[src/rtl/ram_arb_pkg.sv]
// Shared types and defaults for the two-port RAM arbiter.
package ram_arb_pkg;

  typedef enum logic [1:0] {
    IDLE   = 2'd0,
    ACCESS = 2'd1,
    RESP   = 2'd2
  } state_t;

  localparam logic PORT_I = 1'b0;
  localparam logic PORT_D = 1'b1;

  localparam int DEF_MEM_BYTES    = 64;
  localparam int DEF_STARVE_LIMIT = 4;

  // Word-aligned and inside the RAM (last valid word starts at mem_bytes-4).
  function automatic logic addr_ok(input logic [31:0] addr, input int mem_bytes);
    return (addr[1:0] == 2'b00) && (addr <= 32'(mem_bytes - 4));
  endfunction

endpackage

[src/rtl/ram_arb_pick.sv]
// Winner select for the shared RAM port: the data port has priority unless
// fetch has lost STARVE_LIMIT arbitrations in a row.
module ram_arb_pick
  import ram_arb_pkg::*;
#(
  parameter int STARVE_LIMIT = DEF_STARVE_LIMIT
) (
  input  logic CLK,
  input  logic Reset,
  input  logic i_req,
  input  logic d_req,
  input  logic sample,
  output logic grant,
  output logic grant_id
);

  localparam int CW = $clog2(STARVE_LIMIT + 1);
  localparam logic [CW-1:0] LIMIT = CW'(STARVE_LIMIT);

  logic [CW-1:0] starve_cnt;
  logic          i_forced;

  // Combinational winner; fetch is forced through once the guard saturates.
  always_comb begin
    i_forced = i_req && (starve_cnt == LIMIT);
    grant    = i_req || d_req;
    grant_id = (d_req && !i_forced) ? PORT_D : PORT_I;
  end

  // Count consecutive fetch losses, cleared whenever fetch is granted.
  always_ff @(posedge CLK or posedge Reset) begin
    if (Reset) begin
      starve_cnt <= '0;
    end else if (sample && grant) begin
      if (grant_id == PORT_I)
        starve_cnt <= '0;
      else if (i_req && (starve_cnt != LIMIT))
        starve_cnt <= starve_cnt + CW'(1);
    end
  end

endmodule

[src/rtl/ram_port_arbiter.sv]
// Shares the single data-RAM port between instruction fetch and load/store.
//
// state  | meaning
// -------+-----------------------------------------------------------
// IDLE   | sample requests, latch the winner and its address/data
// ACCESS | drive the RAM strobe for one cycle, capture read data
// RESP   | one-cycle ack (with err) to the winning requester
module ram_port_arbiter
  import ram_arb_pkg::*;
#(
  parameter int MEM_BYTES    = DEF_MEM_BYTES,
  parameter int STARVE_LIMIT = DEF_STARVE_LIMIT
) (
  input  logic        CLK,
  input  logic        Reset,
  input  logic        i_req,
  input  logic [31:0] i_addr,
  output logic        i_ack,
  output logic [31:0] i_rdata,
  output logic        i_err,
  input  logic        d_req,
  input  logic        d_we,
  input  logic [31:0] d_addr,
  input  logic [31:0] d_wdata,
  output logic        d_ack,
  output logic [31:0] d_rdata,
  output logic        d_err,
  output logic [31:0] ram_Address,
  output logic [31:0] ram_writeData,
  output logic        ram_Read,
  output logic        ram_Write,
  input  logic [31:0] ram_dataOut,
  output logic        busy
);

  state_t      state, next_state;
  logic        sample, grant, grant_id;
  logic [31:0] pick_addr, pick_wdata;
  logic        pick_we, pick_ok;
  logic        win_id, lat_we, lat_err;
  logic [31:0] lat_addr, lat_wdata;
  logic [31:0] i_rdata_q, d_rdata_q;
  logic        in_access, in_resp;

  assign sample = (state == IDLE);

  ram_arb_pick #(.STARVE_LIMIT(STARVE_LIMIT)) u_pick (
    .CLK      (CLK),
    .Reset    (Reset),
    .i_req    (i_req),
    .d_req    (d_req),
    .sample   (sample),
    .grant    (grant),
    .grant_id (grant_id)
  );

  // Mux the winning requester's transaction fields; fetch never writes.
  always_comb begin
    pick_addr  = (grant_id == PORT_D) ? d_addr : i_addr;
    pick_we    = (grant_id == PORT_D) && d_we;
    pick_wdata = (grant_id == PORT_D) ? d_wdata : 32'd0;
    pick_ok    = addr_ok(pick_addr, MEM_BYTES);
  end

  // State register.
  always_ff @(posedge CLK or posedge Reset) begin
    if (Reset) state <= IDLE;
    else       state <= next_state;
  end

  // Next state; bad addresses skip the RAM and answer straight away.
  always_comb begin
    next_state = state;
    case (state)
      IDLE:    if (grant) next_state = pick_ok ? ACCESS : RESP;
      ACCESS:  next_state = RESP;
      RESP:    next_state = IDLE;
      default: next_state = IDLE;
    endcase
  end

  // Latch the granted transaction at the IDLE sample.
  always_ff @(posedge CLK or posedge Reset) begin
    if (Reset) begin
      win_id    <= PORT_I;
      lat_we    <= 1'b0;
      lat_err   <= 1'b0;
      lat_addr  <= '0;
      lat_wdata <= '0;
    end else if (sample && grant) begin
      win_id    <= grant_id;
      lat_we    <= pick_we;
      lat_err   <= !pick_ok;
      lat_addr  <= pick_addr;
      lat_wdata <= pick_wdata;
    end
  end

  // Capture read data at the end of ACCESS; stores leave rdata untouched.
  always_ff @(posedge CLK or posedge Reset) begin
    if (Reset) begin
      i_rdata_q <= '0;
      d_rdata_q <= '0;
    end else if (in_access && !lat_we) begin
      if (win_id == PORT_D) d_rdata_q <= ram_dataOut;
      else                  i_rdata_q <= ram_dataOut;
    end
  end

  // Moore outputs: RAM drive only in ACCESS, acks only in RESP.
  always_comb begin
    in_access     = (state == ACCESS);
    in_resp       = (state == RESP);
    ram_Address   = in_access ? lat_addr  : 32'd0;
    ram_writeData = in_access ? lat_wdata : 32'd0;
    ram_Read      = in_access && !lat_we;
    ram_Write     = in_access && lat_we;
    i_ack         = in_resp && (win_id == PORT_I);
    d_ack         = in_resp && (win_id == PORT_D);
    i_err         = i_ack && lat_err;
    d_err         = d_ack && lat_err;
    i_rdata       = i_rdata_q;
    d_rdata       = d_rdata_q;
    busy          = (state != IDLE);
  end

endmodule

[config.mk]
export PLATFORM = asap7
export DESIGN_NAME = ram_port_arbiter
export DESIGN_NICKNAME = d
export VERILOG_FILES = /design/src/rtl/ram_arb_pkg.sv /design/src/rtl/ram_arb_pick.sv /design/src/rtl/ram_port_arbiter.sv
export SDC_FILE = /design/constraint.sdc
export NUM_CORES = 1
export LEC_CHECK = 0
export BUFFER_PORTS_ARGS = -buffer_cell BUFx2_ASAP7_75t_R
export CAP_MARGIN = 30
export CORE_MARGIN = 2
export CORE_UTILIZATION = 35
export CORNER = BC
export DETAILED_ROUTE_END_ITERATION = 7
export RECOVER_POWER = 50
export SYNTH_ARGS = -nofsm -noshare
export SYNTH_HDL_FRONTEND = slang
export SYNTH_SLANG_ARGS = --single-unit
[constraint.sdc]
# times in ps, capacitances in fF
create_clock -name CLK -period 685 [get_ports CLK]
set_input_delay 137 -clock CLK [delete_from_list [all_inputs] [get_ports CLK]]
set_output_delay 137 -clock CLK [all_outputs]
set_load 2 [all_outputs]
# Word level (Yosys, flattened, before mapping)
# Cells that the tools add are included.
# word_totals
elab_cells	50
in_bits	133
output_inout_bits	135
register_bits	136
# classes
n_addsub	1
n_lt_le_gt_ge	1
muxes	10
n_reduce_logical	22
eq_ne	6
n_bitwise	1
# op_table
op	count
32-bit two-way mux	4
32-bit by 6-bit less-or-equal comparator with 1-bit output, second input constant	1
1-bit logical AND	12
3-bit two-way mux	2
2-bit AND reduction	3
2-bit logical NOT	2
2-bit two-way mux	2
2-bit one-hot mux with 2 select lines	1
3-bit by 1-bit adder with 3-bit output, second input constant	1
3-bit == test, second input constant	1
1-bit logical NOT	3
3-bit != test, second input constant	1
2-bit by 1-bit == test with 1-bit output, second input constant	1
2-bit == test, second input constant	1
2-bit by 1-bit != test with 1-bit output, second input constant	1
2-bit != test, second input constant	1
2-bit nonzero test	1
1-bit logical OR	1
1-bit two-way mux	1
1-bit NOT	1

# Depth between registers and ports, before layout
# Gate-level depths: netlist (run 1).
# depth
ltp_word	11
depth_mapped	7
depth_no_buf	5

# Hierarchy
# From an unflattened synthesis (run 1), not the netlist that was laid out.
# hier_totals
hier_cells	743
area_unflattened_um2	102.366
# modules_own_cells
module	area_per_inst_um2	instances	cells_each	seq_area_each_um2
ram_port_arbiter	99.450	1	718	50.418
ram_arb_pick	2.916	1	25	1.137

# Least setup slack after synthesis (run 1)
# OpenSTA, ideal clock, no wires.
# synth_path
kind	reg-to-output
from	reg state[0]
to	out ram_Read
t_required_ps	548.0
n_path_buf	2
t_arrival_ps	137.6
path_slack_ps	410.4
stages_incl_launch_ff	5
path_cell_list	DFFASRHQNx1 > INVx2 > AND3x1 > BUFx3 > BUFx4f
# synth_between
elab_chain_cells	2
# synth_rtl
item	line	source
from (decl)	ram_port_arbiter.sv:36	state_t state, next_state;
from (signal assigned)	ram_port_arbiter.sv:68	else state <= next_state;
2-bit by 1-bit == test with 1-bit output	ram_port_arbiter.sv:112	in_access = (state == ACCESS);
1-bit logical AND	ram_port_arbiter.sv:116	ram_Read = in_access && !lat_we;
to (decl)	ram_port_arbiter.sv:30	output logic ram_Read,
# Every way passes these cells.

# Worst setup path in the final report (run 1)
# layout_path
from	reg state[1]
to	out ram_Read
# The elaborated chain is that of the path after synthesis.

==> results.ini, run 1 <==
[timing]
fin_worst_skew_ps=3.817
hold_viol=0
grt_setup_unrepaired=false
maxSlewViolCount=57
slew_headroom_pct=-10.76
worstMarginPinSlew_ps=354.4
finalCriticalPeriod_ps=459.2
setup_violations=0
clock.fmax_ghz=2.178
tns_ps=0
fin_crit_sh_pct=67.04

[yosys]
ys.flop_type=DFFASRHQNx1
synth_warnings=1
yosysTopAreaCell=DFFASRHQNx1
ys_types=30
synth_common_cells=INVx1 (139), DFFASRHQNx1 (136), AO21x1 (69)
synthTopCellsByArea=DFFASRHQNx1 (51%), OA21x2 (6.7%), INVx1 (6.1%), AO21x1 (6.0%), AO32x1 (4.0%)
synthCells=710
ys_seq_elements=136
synth_top_cell_area_share_pct=51.41
async_flop_share_pct=100.0
ys_seq_area_share_pct=51.41
synthesis.area_um2=100.3
syn-mean-instance-area_um2=0.1412
synth.most_common_cell=INVx1

[critical_path]
critPathKind=register to primary output
worst_ep_arrival_time_ps=322
critical_path_required_ps=548
end_kind=primary output
crit_fanout=29
worstSetupStartpointType=register

[finish]
antenna_cells=0
multiInputGateArea_um2=37.89
regArea_um2=51.55
n_fill_cell=1532
areaGrowthSynthToFinish_pct=30.45
drive_gt1_share_pct=38.01
fin_util_pct=46.38
nets=1217

[clock_tree]
cts-resized-gates=0
clock_latency_ps=61
clk_root_buffer_cell=BUFx4
cts-hold-fix-buffers=0
cts_max_level=4
cts_made_buffers=17
clk_pin_slew_ps=13
cts.sinks=136
clockBufferDepth=2
cts_tree=done
cts_setup_buffers=0

[drt]
route.m4.wl_um=485
drc=0
vias=8136
wl_m2_mm=1.045
m3_length_mm=1.162
drtPass1Iterations=3
routed_wl_mm=2.885
drt_iter0_markers=226
avgViaCountPerCell=6.663
antenna_left=0
avgRoutedWirePerCell_um=2.363

[place]
portBuffers=267
place.gp.congestion=0.5741
dp_hpwl_mm=2.144

[floorplan]
die_w_um=20.93
fp.dieArea_um2=437.9
start_util_pct=35.56
io_pins=268
dieHeight_um=20.93
fp.coreArea_um2=282.0
rows=62

[status]
violations=capacitance limit, slew limit
outcome=complete, but fails checks

[power_and_ir_drop]
clock_power_share_pct=44.5
cell_internal_pwr_uw=475.2
p_per_area_nw_per_um2=5380
peakVddDrop_v=0.002166
seqPwrFrac_pct=38.3
pwr-share-comb_pct=17.3
switching_share_pct=32.47
power_switching_uw=228.5
power.leakage_uw=0.06618

[global_routing]
gr-total-overflow=0
grt_pass1_wl_mm=4.243
grt_usage_pct=7.729
first_global_vias=7324
grt_max_degree=61

[min_path]
hold_class=register to register

[flow_run]
maxCapViolations=1

power groups by stage:
stage               clock [uW]  combinational [uW]  sequential [uW]
finish                     313                 121              269
global route               328                 129              271
CTS                        318                 120              272
detailed placement           0                 120              276
global placement             0                 114              278
floorplan                    0                96.3              268
through the flow:
step                total power (uW)  instance area (um^2)  hold WS [ps]  std cells  setup WS (ps)
floorplan                      364.2                 106.2         39.53        845          294.4
global placement               392.1                 125.0         40.67       1185          280.3
detailed placement             395.8                 125.9         40.83       1188          306.8
CTS                            709.7                 131.1         41.08       1220          240.9
global route                   728.4                 130.8         41.66       1221          208.9
finish                         703.8                 130.8         40.62       1221          225.8
state kept, by name (all words and copies together) (netlist names):
signal / flops
d_rdata: 32
i_rdata: 32
lat_addr: 32
lat_wdata: 32
u_pick.starve_cnt: 3
state: 2
lat_err: 1
lat_we: 1
win_id: 1
per-layer routing:
metal / global-route usage, % / vias to the layer above
M4: 6.184 / 142
M5: 3.084 / 2
M3: 12.91 / 601
M2: 16.47 / 4406
M7: 0 / -
M6: 0 / 0
M1: - / 2985
cells in the final DEF (no fill, tap or decap), drive strengths merged:
master	count
DFFASRHQN	136
OA211	32
OR5	2
AND2	4
AO21	69
AO32	34
AND3	38
AO31	1
INV	151
AOI21	32
OR3	6
OR4	12
OA21	66
OR2	2
AO22	2
OA31	1
TIEHI	136
BUF	296
NAND2	39
AND4	2
NOR3	1
AO221	2
OA22	1
NOR2	32
logic make-up (layout without fill, tap and decap cells):
logic type             after synthesis  in the layout  share of synthesized area [%]
buffers and inverters              195            447                          10.82
DFF                                136            136                          51.41
other                                1            136                        0.04362
and+or+nand+nor                    138            138                          12.43
AOI/OAI and AO/OA                  240            240                          25.30
cell type report:
class,instances,area share (%)
clock buffers,21,3.199
clock inverters,11,0.7691
inverters,140,4.692
multi-input cells,378,28.97
flip-flops and latches,136,39.41
well taps,124,2.764
tie cells,136,4.547
repair buffers,275,15.65
final timing paths:
kind | slack [ps] | startpoint | cells after the start | end
min reg2reg | 41 | lat_addr[17]$_DFFE_PP0P_ | 1 | lat_addr[17]$_DFFE_PP0P_
min | 41 | lat_addr[17]$_DFFE_PP0P_ | 1 | lat_addr[17]$_DFFE_PP0P_
max in group asynchronous | 361 | Reset | 3 | i_rdata[15]$_DFFE_PP0P_
max | 226 | state[1]$_DFFE_PP0P_ | 3 | ram_Read
max reg2reg | 291 | state[1]$_DFFE_PP0P_ | 4 | i_rdata[9]$_DFFE_PP0P_
min in group asynchronous | 163 | Reset | 2 | i_rdata[30]$_DFFE_PP0P_
critical path, stage by stage, from the launching register on:
cell	delay, ps
DFFASRHQNx1	81
BUFx2	46
AND3x1	89
BUFx2	33
No activity file was read; power rests on OpenSTA's default activity.
==> inputs of run 2 (changes only) <==
Settings changed: ABC_AREA from default to 1.
Clock period 685 ps to 380 ps, I/O delays scaled along.
==> results.ini, run 2 <==
[place]
portBuffers=267  ; unchanged
dp_cells=1257  ; +5.8%
pre_cts_ws_ps=97.57  ; -209.2 ps
post_dp_cell_area_um2=128.6  ; +2.1%
dp_hpwl_mm=2.199  ; +2.5%
place.gp.congestion=0.5498  ; -4.2%

[power_and_ir_drop]
p_per_area_nw_per_um2=9785  ; +82%
power.leakage_uw=0.06403  ; -3.3%
peakVddDrop_v=0.003427  ; +58%

[timing]
whs_ps=22.42  ; -18.20 ps
worstMarginPinSlew_ps=382.5  ; +28.04 ps
fin_worst_skew_ps=3.868  ; +0.05004 ps
worst_slack_ps=33.88  ; -191.9 ps
finalCriticalPeriod_ps=346.1
hold_viol=0  ; unchanged
clock.fmax_ghz=2.889
maxSlewViolCount=58  ; +1.8%
grt_setup_unrepaired=false
slew_headroom_pct=-19.52  ; -8.8 points
setup_violations=0  ; unchanged
tns_ps=0  ; unchanged
fin_crit_sh_pct=91.08

[yosys]
synthTopCellsByArea=DFFASRHQNx1 (51%), NOR2x1 (9.7%), AO21x1 (8.6%), NAND2x1 (7.7%), INVx1 (6.2%)
syn-mean-instance-area_um2=0.1334  ; -5.5%
ys_seq_elements=136  ; unchanged
yosysTopAreaCell=DFFASRHQNx1
synthCells=759  ; +6.9%
ys.flop_type=DFFASRHQNx1
async_flop_share_pct=100.0  ; unchanged
synth_warnings=1  ; unchanged
synth_common_cells=INVx1 (144), DFFASRHQNx1 (136), NOR2x1 (112)
synth_top_cell_area_share_pct=50.91  ; -0.50 points
synth.most_common_cell=INVx1
ys_types=22  ; -27%
synthesis.area_um2=101.3  ; +0.97%
ys_seq_area_share_pct=50.91  ; -0.50 points

[drt]
vias=7924  ; -2.6%
avgViaCountPerCell=6.147  ; -7.7%
drc=0  ; unchanged
drtPass1Iterations=4  ; +1
routed_wl_mm=2.871  ; -0.49%
antenna_left=0  ; unchanged
drt_iter0_markers=103  ; -54%
avgRoutedWirePerCell_um=2.227  ; -5.7%

[finish]
drive_gt1_share_pct=28.58  ; -9.4 points
antenna_cells=0  ; unchanged
finalInstanceArea_um2=134.3  ; +2.7%
final_common_cell=BUFx2
areaGrowthSynthToFinish_pct=32.66
nets=1285  ; +5.6%
layout_common_cells=BUFx2 (273), INVx1 (144), DFFASRHQNx1 (136), TIEHIx1 (136), NOR2x1 (112)
n_fill_cell=1600  ; +4.4%
fin_cells=1289  ; +5.6%

[floorplan]
start_util_pct=35.67  ; +0.12 points
io_pins=268  ; unchanged
fp.coreArea_um2=283.8  ; +0.64%
dieHeight_um=21.01  ; +0.40%
fp.dieArea_um2=441.4  ; +0.79%
die_w_um=21.01  ; +0.40%
rows=62  ; unchanged

[clock_tree]
cts-hold-fix-buffers=0  ; unchanged
clockBufferDepth=2  ; unchanged
clock_latency_ps=63  ; about the same
clk_pin_slew_ps=15  ; +2 ps
clk_root_buffer_cell=BUFx4
cts_max_level=4  ; unchanged
cts-resized-gates=0  ; unchanged
cts_setup_buffers=0  ; unchanged
cts_tree=done
cts_made_buffers=17  ; unchanged
cts.sinks=136  ; unchanged

[global_routing]
grt_pass1_wl_mm=4.259  ; +0.38%
gr-total-overflow=0  ; unchanged
first_global_vias=7162  ; -2.2%
grt_usage_pct=7.775  ; +0.046 points
grt_max_degree=58  ; -4.9%

[critical_path]
end_kind=primary output
crit_fanout=28  ; -3.4%
critPathKind=register to primary output
cp_cell_sequence=INVx1, OR2x2, BUFx3, NOR2x1, BUFx2
worst_ep_arrival_time_ps=270  ; -52 ps
slowest_stage=DFFASRHQNx1
worstSetupStartpointType=register
cpPeakStageDelay_ps=47  ; -42 ps
critical_path_required_ps=304  ; -244 ps

[flow_run]
maxCapViolations=1  ; unchanged

[status]
outcome=complete, but fails checks
violations=capacitance limit, slew limit

[min_path]
hold_class=input port to register

## run 2: worst paths after layout
path,cells after the start,to,slack [ps],startpoint
max,5,ram_Address[31],34,state[1]$_DFFE_PP0P_
min reg2reg,1,u_pick.starve_cnt[2]$_DFFE_PP0P_,44,u_pick.starve_cnt[2]$_DFFE_PP0P_
min,2,lat_wdata[21]$_DFFE_PP0P_,22,d_wdata[21]
max in group asynchronous,3,i_rdata[12]$_DFFE_PP0P_,110,Reset
max reg2reg,12,lat_err$_DFFE_PP0P_,79,u_pick.starve_cnt[2]$_DFFE_PP0P_
min in group asynchronous,2,lat_wdata[5]$_DFFE_PP0P_,97,Reset
## run 2: power by group
| group | internal, uW | total, uW | switching, uW |
|---|---|---|---|
| sequential | 440 | 486 | 45.2 |
| clock | 309 | 569 | 260 |
| combinational | 107 | 260 | 152 |
| total | 857 | 1310 | 457 |
## run 2: cell families after synthesis
kind of cell,count (synthesis),share of synthesized area (%)
DFF,136,50.91
and+or+nand+nor,278,24.22
buffers and inverters,191,9.690
AOI/OAI and AO/OA,153,15.13
other,1,0.04320
## run 2: cell type report
cell class / count / area [um^2] / area share [%]
flip-flops and latches: 136 / 51.55 / 38.38
multi-input cells: 431 / 39.85 / 29.66
inverters: 145 / 6.357 / 4.732
tie cells: 136 / 5.949 / 4.429
clock buffers: 19 / 3.835 / 2.855
repair buffers: 285 / 21.01 / 15.64
clock inverters: 13 / 2.158 / 1.606
well taps: 124 / 3.616 / 2.692
## run 2: worst max-delay path: cells and delay by family (launching register included)
kind	cells	cell delay [ps]
buf+inv	3	82
simple gates	2	56
flops	1	47
## run 2: through the flow
stage	utilization (%)	power, uW
floorplan	-	695.0
global placement	45.24	751.9
CTS	47.41	1323
finish	47.32	1314
global route	47.32	1358
detailed placement	45.29	754.0
## run 2: layer usage
layer	wire length [um]	global-route usage, %	share of wire [%]	up-vias
M2	1053	16.94	37	4223
M6	0	0	0	0
M3	1200	13.71	42	557
M7	0	0	0	-
M1	-	-	-	3006
M4	448	5.020	16	138
M5	169	2.927	5.9	0
==> inputs of run 3 (changes only) <==
--- a/config.mk
+++ b/config.mk
@@ -9,5 +9,5 @@
 export BUFFER_PORTS_ARGS = -buffer_cell BUFx2_ASAP7_75t_R
 export CAP_MARGIN = 30
-export CORE_MARGIN = 2
+export CORE_MARGIN = 1.5
 export CORE_UTILIZATION = 35
 export CORNER = BC
==> constraint.sdc (replaced) <==
# times in ps, capacitances in fF
create_clock -name CLK -period 380 [get_ports CLK]
set_input_delay 19 -clock CLK [delete_from_list [all_inputs] [get_ports CLK]]
set_output_delay 19 -clock CLK [all_outputs]
set_load 2 [all_outputs]
==> results.ini, run 3 (synthesis gave the netlist of run 2 again) <==
[clock_tree]
cts_max_level=4  ; unchanged
cts_tree=done
clock_latency_ps=62  ; about the same
cts_made_buffers=17  ; unchanged
cts.sinks=136  ; unchanged
clk_root_buffer_cell=BUFx4
cts-resized-gates=0  ; unchanged
clk_pin_slew_ps=14  ; -2 ps
clockBufferDepth=2  ; unchanged

[critical_path]
cpPeakStageDelay_ps=45  ; -2 ps
cp_cell_sequence=INVx1, OR2x2, NOR2x1, BUFx6f, BUFx2
worstSetupStartpointType=register
crit_fanout=53  ; +89%
critPathKind=register to primary output
critical_path_required_ps=361  ; +57 ps
slowest_stage=DFFASRHQNx1
worst_ep_arrival_time_ps=265  ; -5 ps
end_kind=primary output

[global_routing]
first_global_vias=8643  ; +21%
grt_usage_pct=8.831  ; +1.1 points
gr-total-overflow=0  ; unchanged
grt_max_degree=67  ; +16%
grt_pass1_wl_mm=4.570  ; +7.3%

[power_and_ir_drop]
power.leakage_uw=0.07606  ; +19%
peakVddDrop_v=0.003187  ; -7.0%
p_per_area_nw_per_um2=9228  ; -5.7%
power_switching_uw=456.6  ; -0.15%
seqPwrFrac_pct=34.5  ; -2.4 points
pwr-share-comb_pct=25.0  ; +5.2 points
switching_share_pct=32.23  ; -2.6 points
clock_power_share_pct=40.5  ; -2.8 points
cell_internal_pwr_uw=960.1  ; +12%

[finish]
finalInstanceArea_um2=153.5  ; +14%
final_common_cell=BUFx2
antenna_cells=0  ; unchanged
areaGrowthSynthToFinish_pct=51.62
layout_common_cells=BUFx2 (549), INVx1 (144), DFFASRHQNx1 (136), TIEHIx1 (136), NOR2x1 (112)
drive_gt1_share_pct=42.10  ; +14 points
nets=1558  ; +21%

[place]
portBuffers=267  ; unchanged
post_dp_cell_area_um2=128.5  ; about the same
place.gp.congestion=0.5526  ; +0.51%
dp_hpwl_mm=2.068  ; -5.9%

[timing]
worstMarginPinSlew_ps=199.7  ; -182.8 ps
setup_violations=0  ; unchanged
tns_ps=0  ; unchanged
clock.fmax_ghz=3.516  ; +22%
finalCriticalPeriod_ps=284.4  ; -61.74 ps
fin_crit_sh_pct=74.84  ; -16 points
slew_headroom_pct=37.60  ; +57 points
grt_setup_unrepaired=false
maxSlewViolCount=0  ; -100%
hold_viol=0  ; unchanged
fin_worst_skew_ps=3.266  ; -0.6020 ps

[drt]
drt_iter0_markers=154  ; +50%
avgRoutedWirePerCell_um=1.901  ; -15%
vias=9206  ; +16%
avgViaCountPerCell=5.898  ; -4.1%
routed_wl_mm=2.968  ; +3.4%
drc=0  ; unchanged
drtPass1Iterations=4  ; unchanged
antenna_left=0  ; unchanged

[floorplan]
start_util_pct=35.67  ; unchanged
die_w_um=20.01  ; -4.8%
io_pins=268  ; unchanged
fp.dieArea_um2=400.4  ; -9.3%
dieHeight_um=20.01  ; -4.8%
fp.coreArea_um2=283.8  ; unchanged
rows=62  ; unchanged

[flow_run]
maxCapViolations=0  ; -1

[status]
outcome=complete, no violations

[min_path]
hold_class=input port to register

[run 3: cell count changes in the layout (fill, tap and decap cells not counted), sizes merged]
cell	delta
BUF	+277
CKINVDC	-4
INV	-1
[run 3: power groups by stage]
| stage | Clock [uW] | Combinational [uW] | Sequential, uW |
|---|---|---|---|
| 6_report | 574 | 354 | 489 |
| 5_1_grt | 598 | 372 | 492 |
| 4_1_cts | 582 | 348 | 489 |
| 3_5_place_dp | 0 | 259 | 495 |
| 3_3_place_gp | 0 | 256 | 497 |
| 2_1_floorplan | 0 | 205 | 490 |
[run 3: path summary, 6_finish.rpt]
check                                                 startpoint  slack, ps  cells past startpoint                          endpoint
worst max-delay path                        state[1]$_DFFE_PP0P_         96                      5                          ram_Read
worst min-delay path                                 d_wdata[28]          2                      5         lat_wdata[28]$_DFFE_PP0P_
worst max register to register  u_pick.starve_cnt[2]$_DFFE_PP0P_        101                     12               lat_err$_DFFE_PP0P_
worst min register to register  u_pick.starve_cnt[2]$_DFFE_PP0P_         44                      1  u_pick.starve_cnt[2]$_DFFE_PP0P_
max in group asynchronous                                  Reset        285                      5          lat_addr[12]$_DFFE_PP0P_
min in group asynchronous                                  Reset         16                      5           i_rdata[24]$_DFFE_PP0P_
[run 3: layout make-up]
type / instances / area, um^2
Clock buffer: 23 / 4.491
Clock inverter: 8 / 0.7144
Fill cell: 1590 / 130.3
Inverter: 145 / 6.357
Multi-Input combinational cell: 431 / 39.85
Sequential cell: 136 / 51.55
Tap cell: 124 / 3.616
Tie cell: 136 / 5.949
Timing Repair Buffer: 558 / 41.00
[run 3: per-stage QoR]
step	cells	power, uW	hold WS (ps)	setup slack [ps]	utilization, %
final	1561	1417	1.750	95.63	54.09
after global routing	1561	1463	0.02343	86.92	54.09
after CTS	1542	1418	-13.44	94.81	53.73
after detailed placement	1253	754.0	29.22	106.1	45.27
after global placement	1252	753.2	32.49	108.7	45.16
after floorplan	894	695.0	20.95	107.4	-
[run 3: metal layers]
layer,track usage [%],up-vias,routed length [um],share of wire [%]
M7,0,-,0,0
M6,0,0,0,0
M1,-,3551,-,-
M4,3.549,136,323,11
M3,16.86,599,1381,47
M2,20.55,4918,1147,39
M5,2.423,2,115,3.9
[run 3: timing repair]
action	CTS	global route
endpoints found under the setup margin	0	0
hold endpoints to repair	149	11
setup buffers	0	0
hold buffers	258	19
[run 3: worst max-delay path, delay by kind of cell, from the launching register on]
| family | cells | cell delay, ps |
|---|---|---|
| buf+inv | 3 | 81 |
| simple gates | 2 | 56 |
| flops | 1 | 45 |
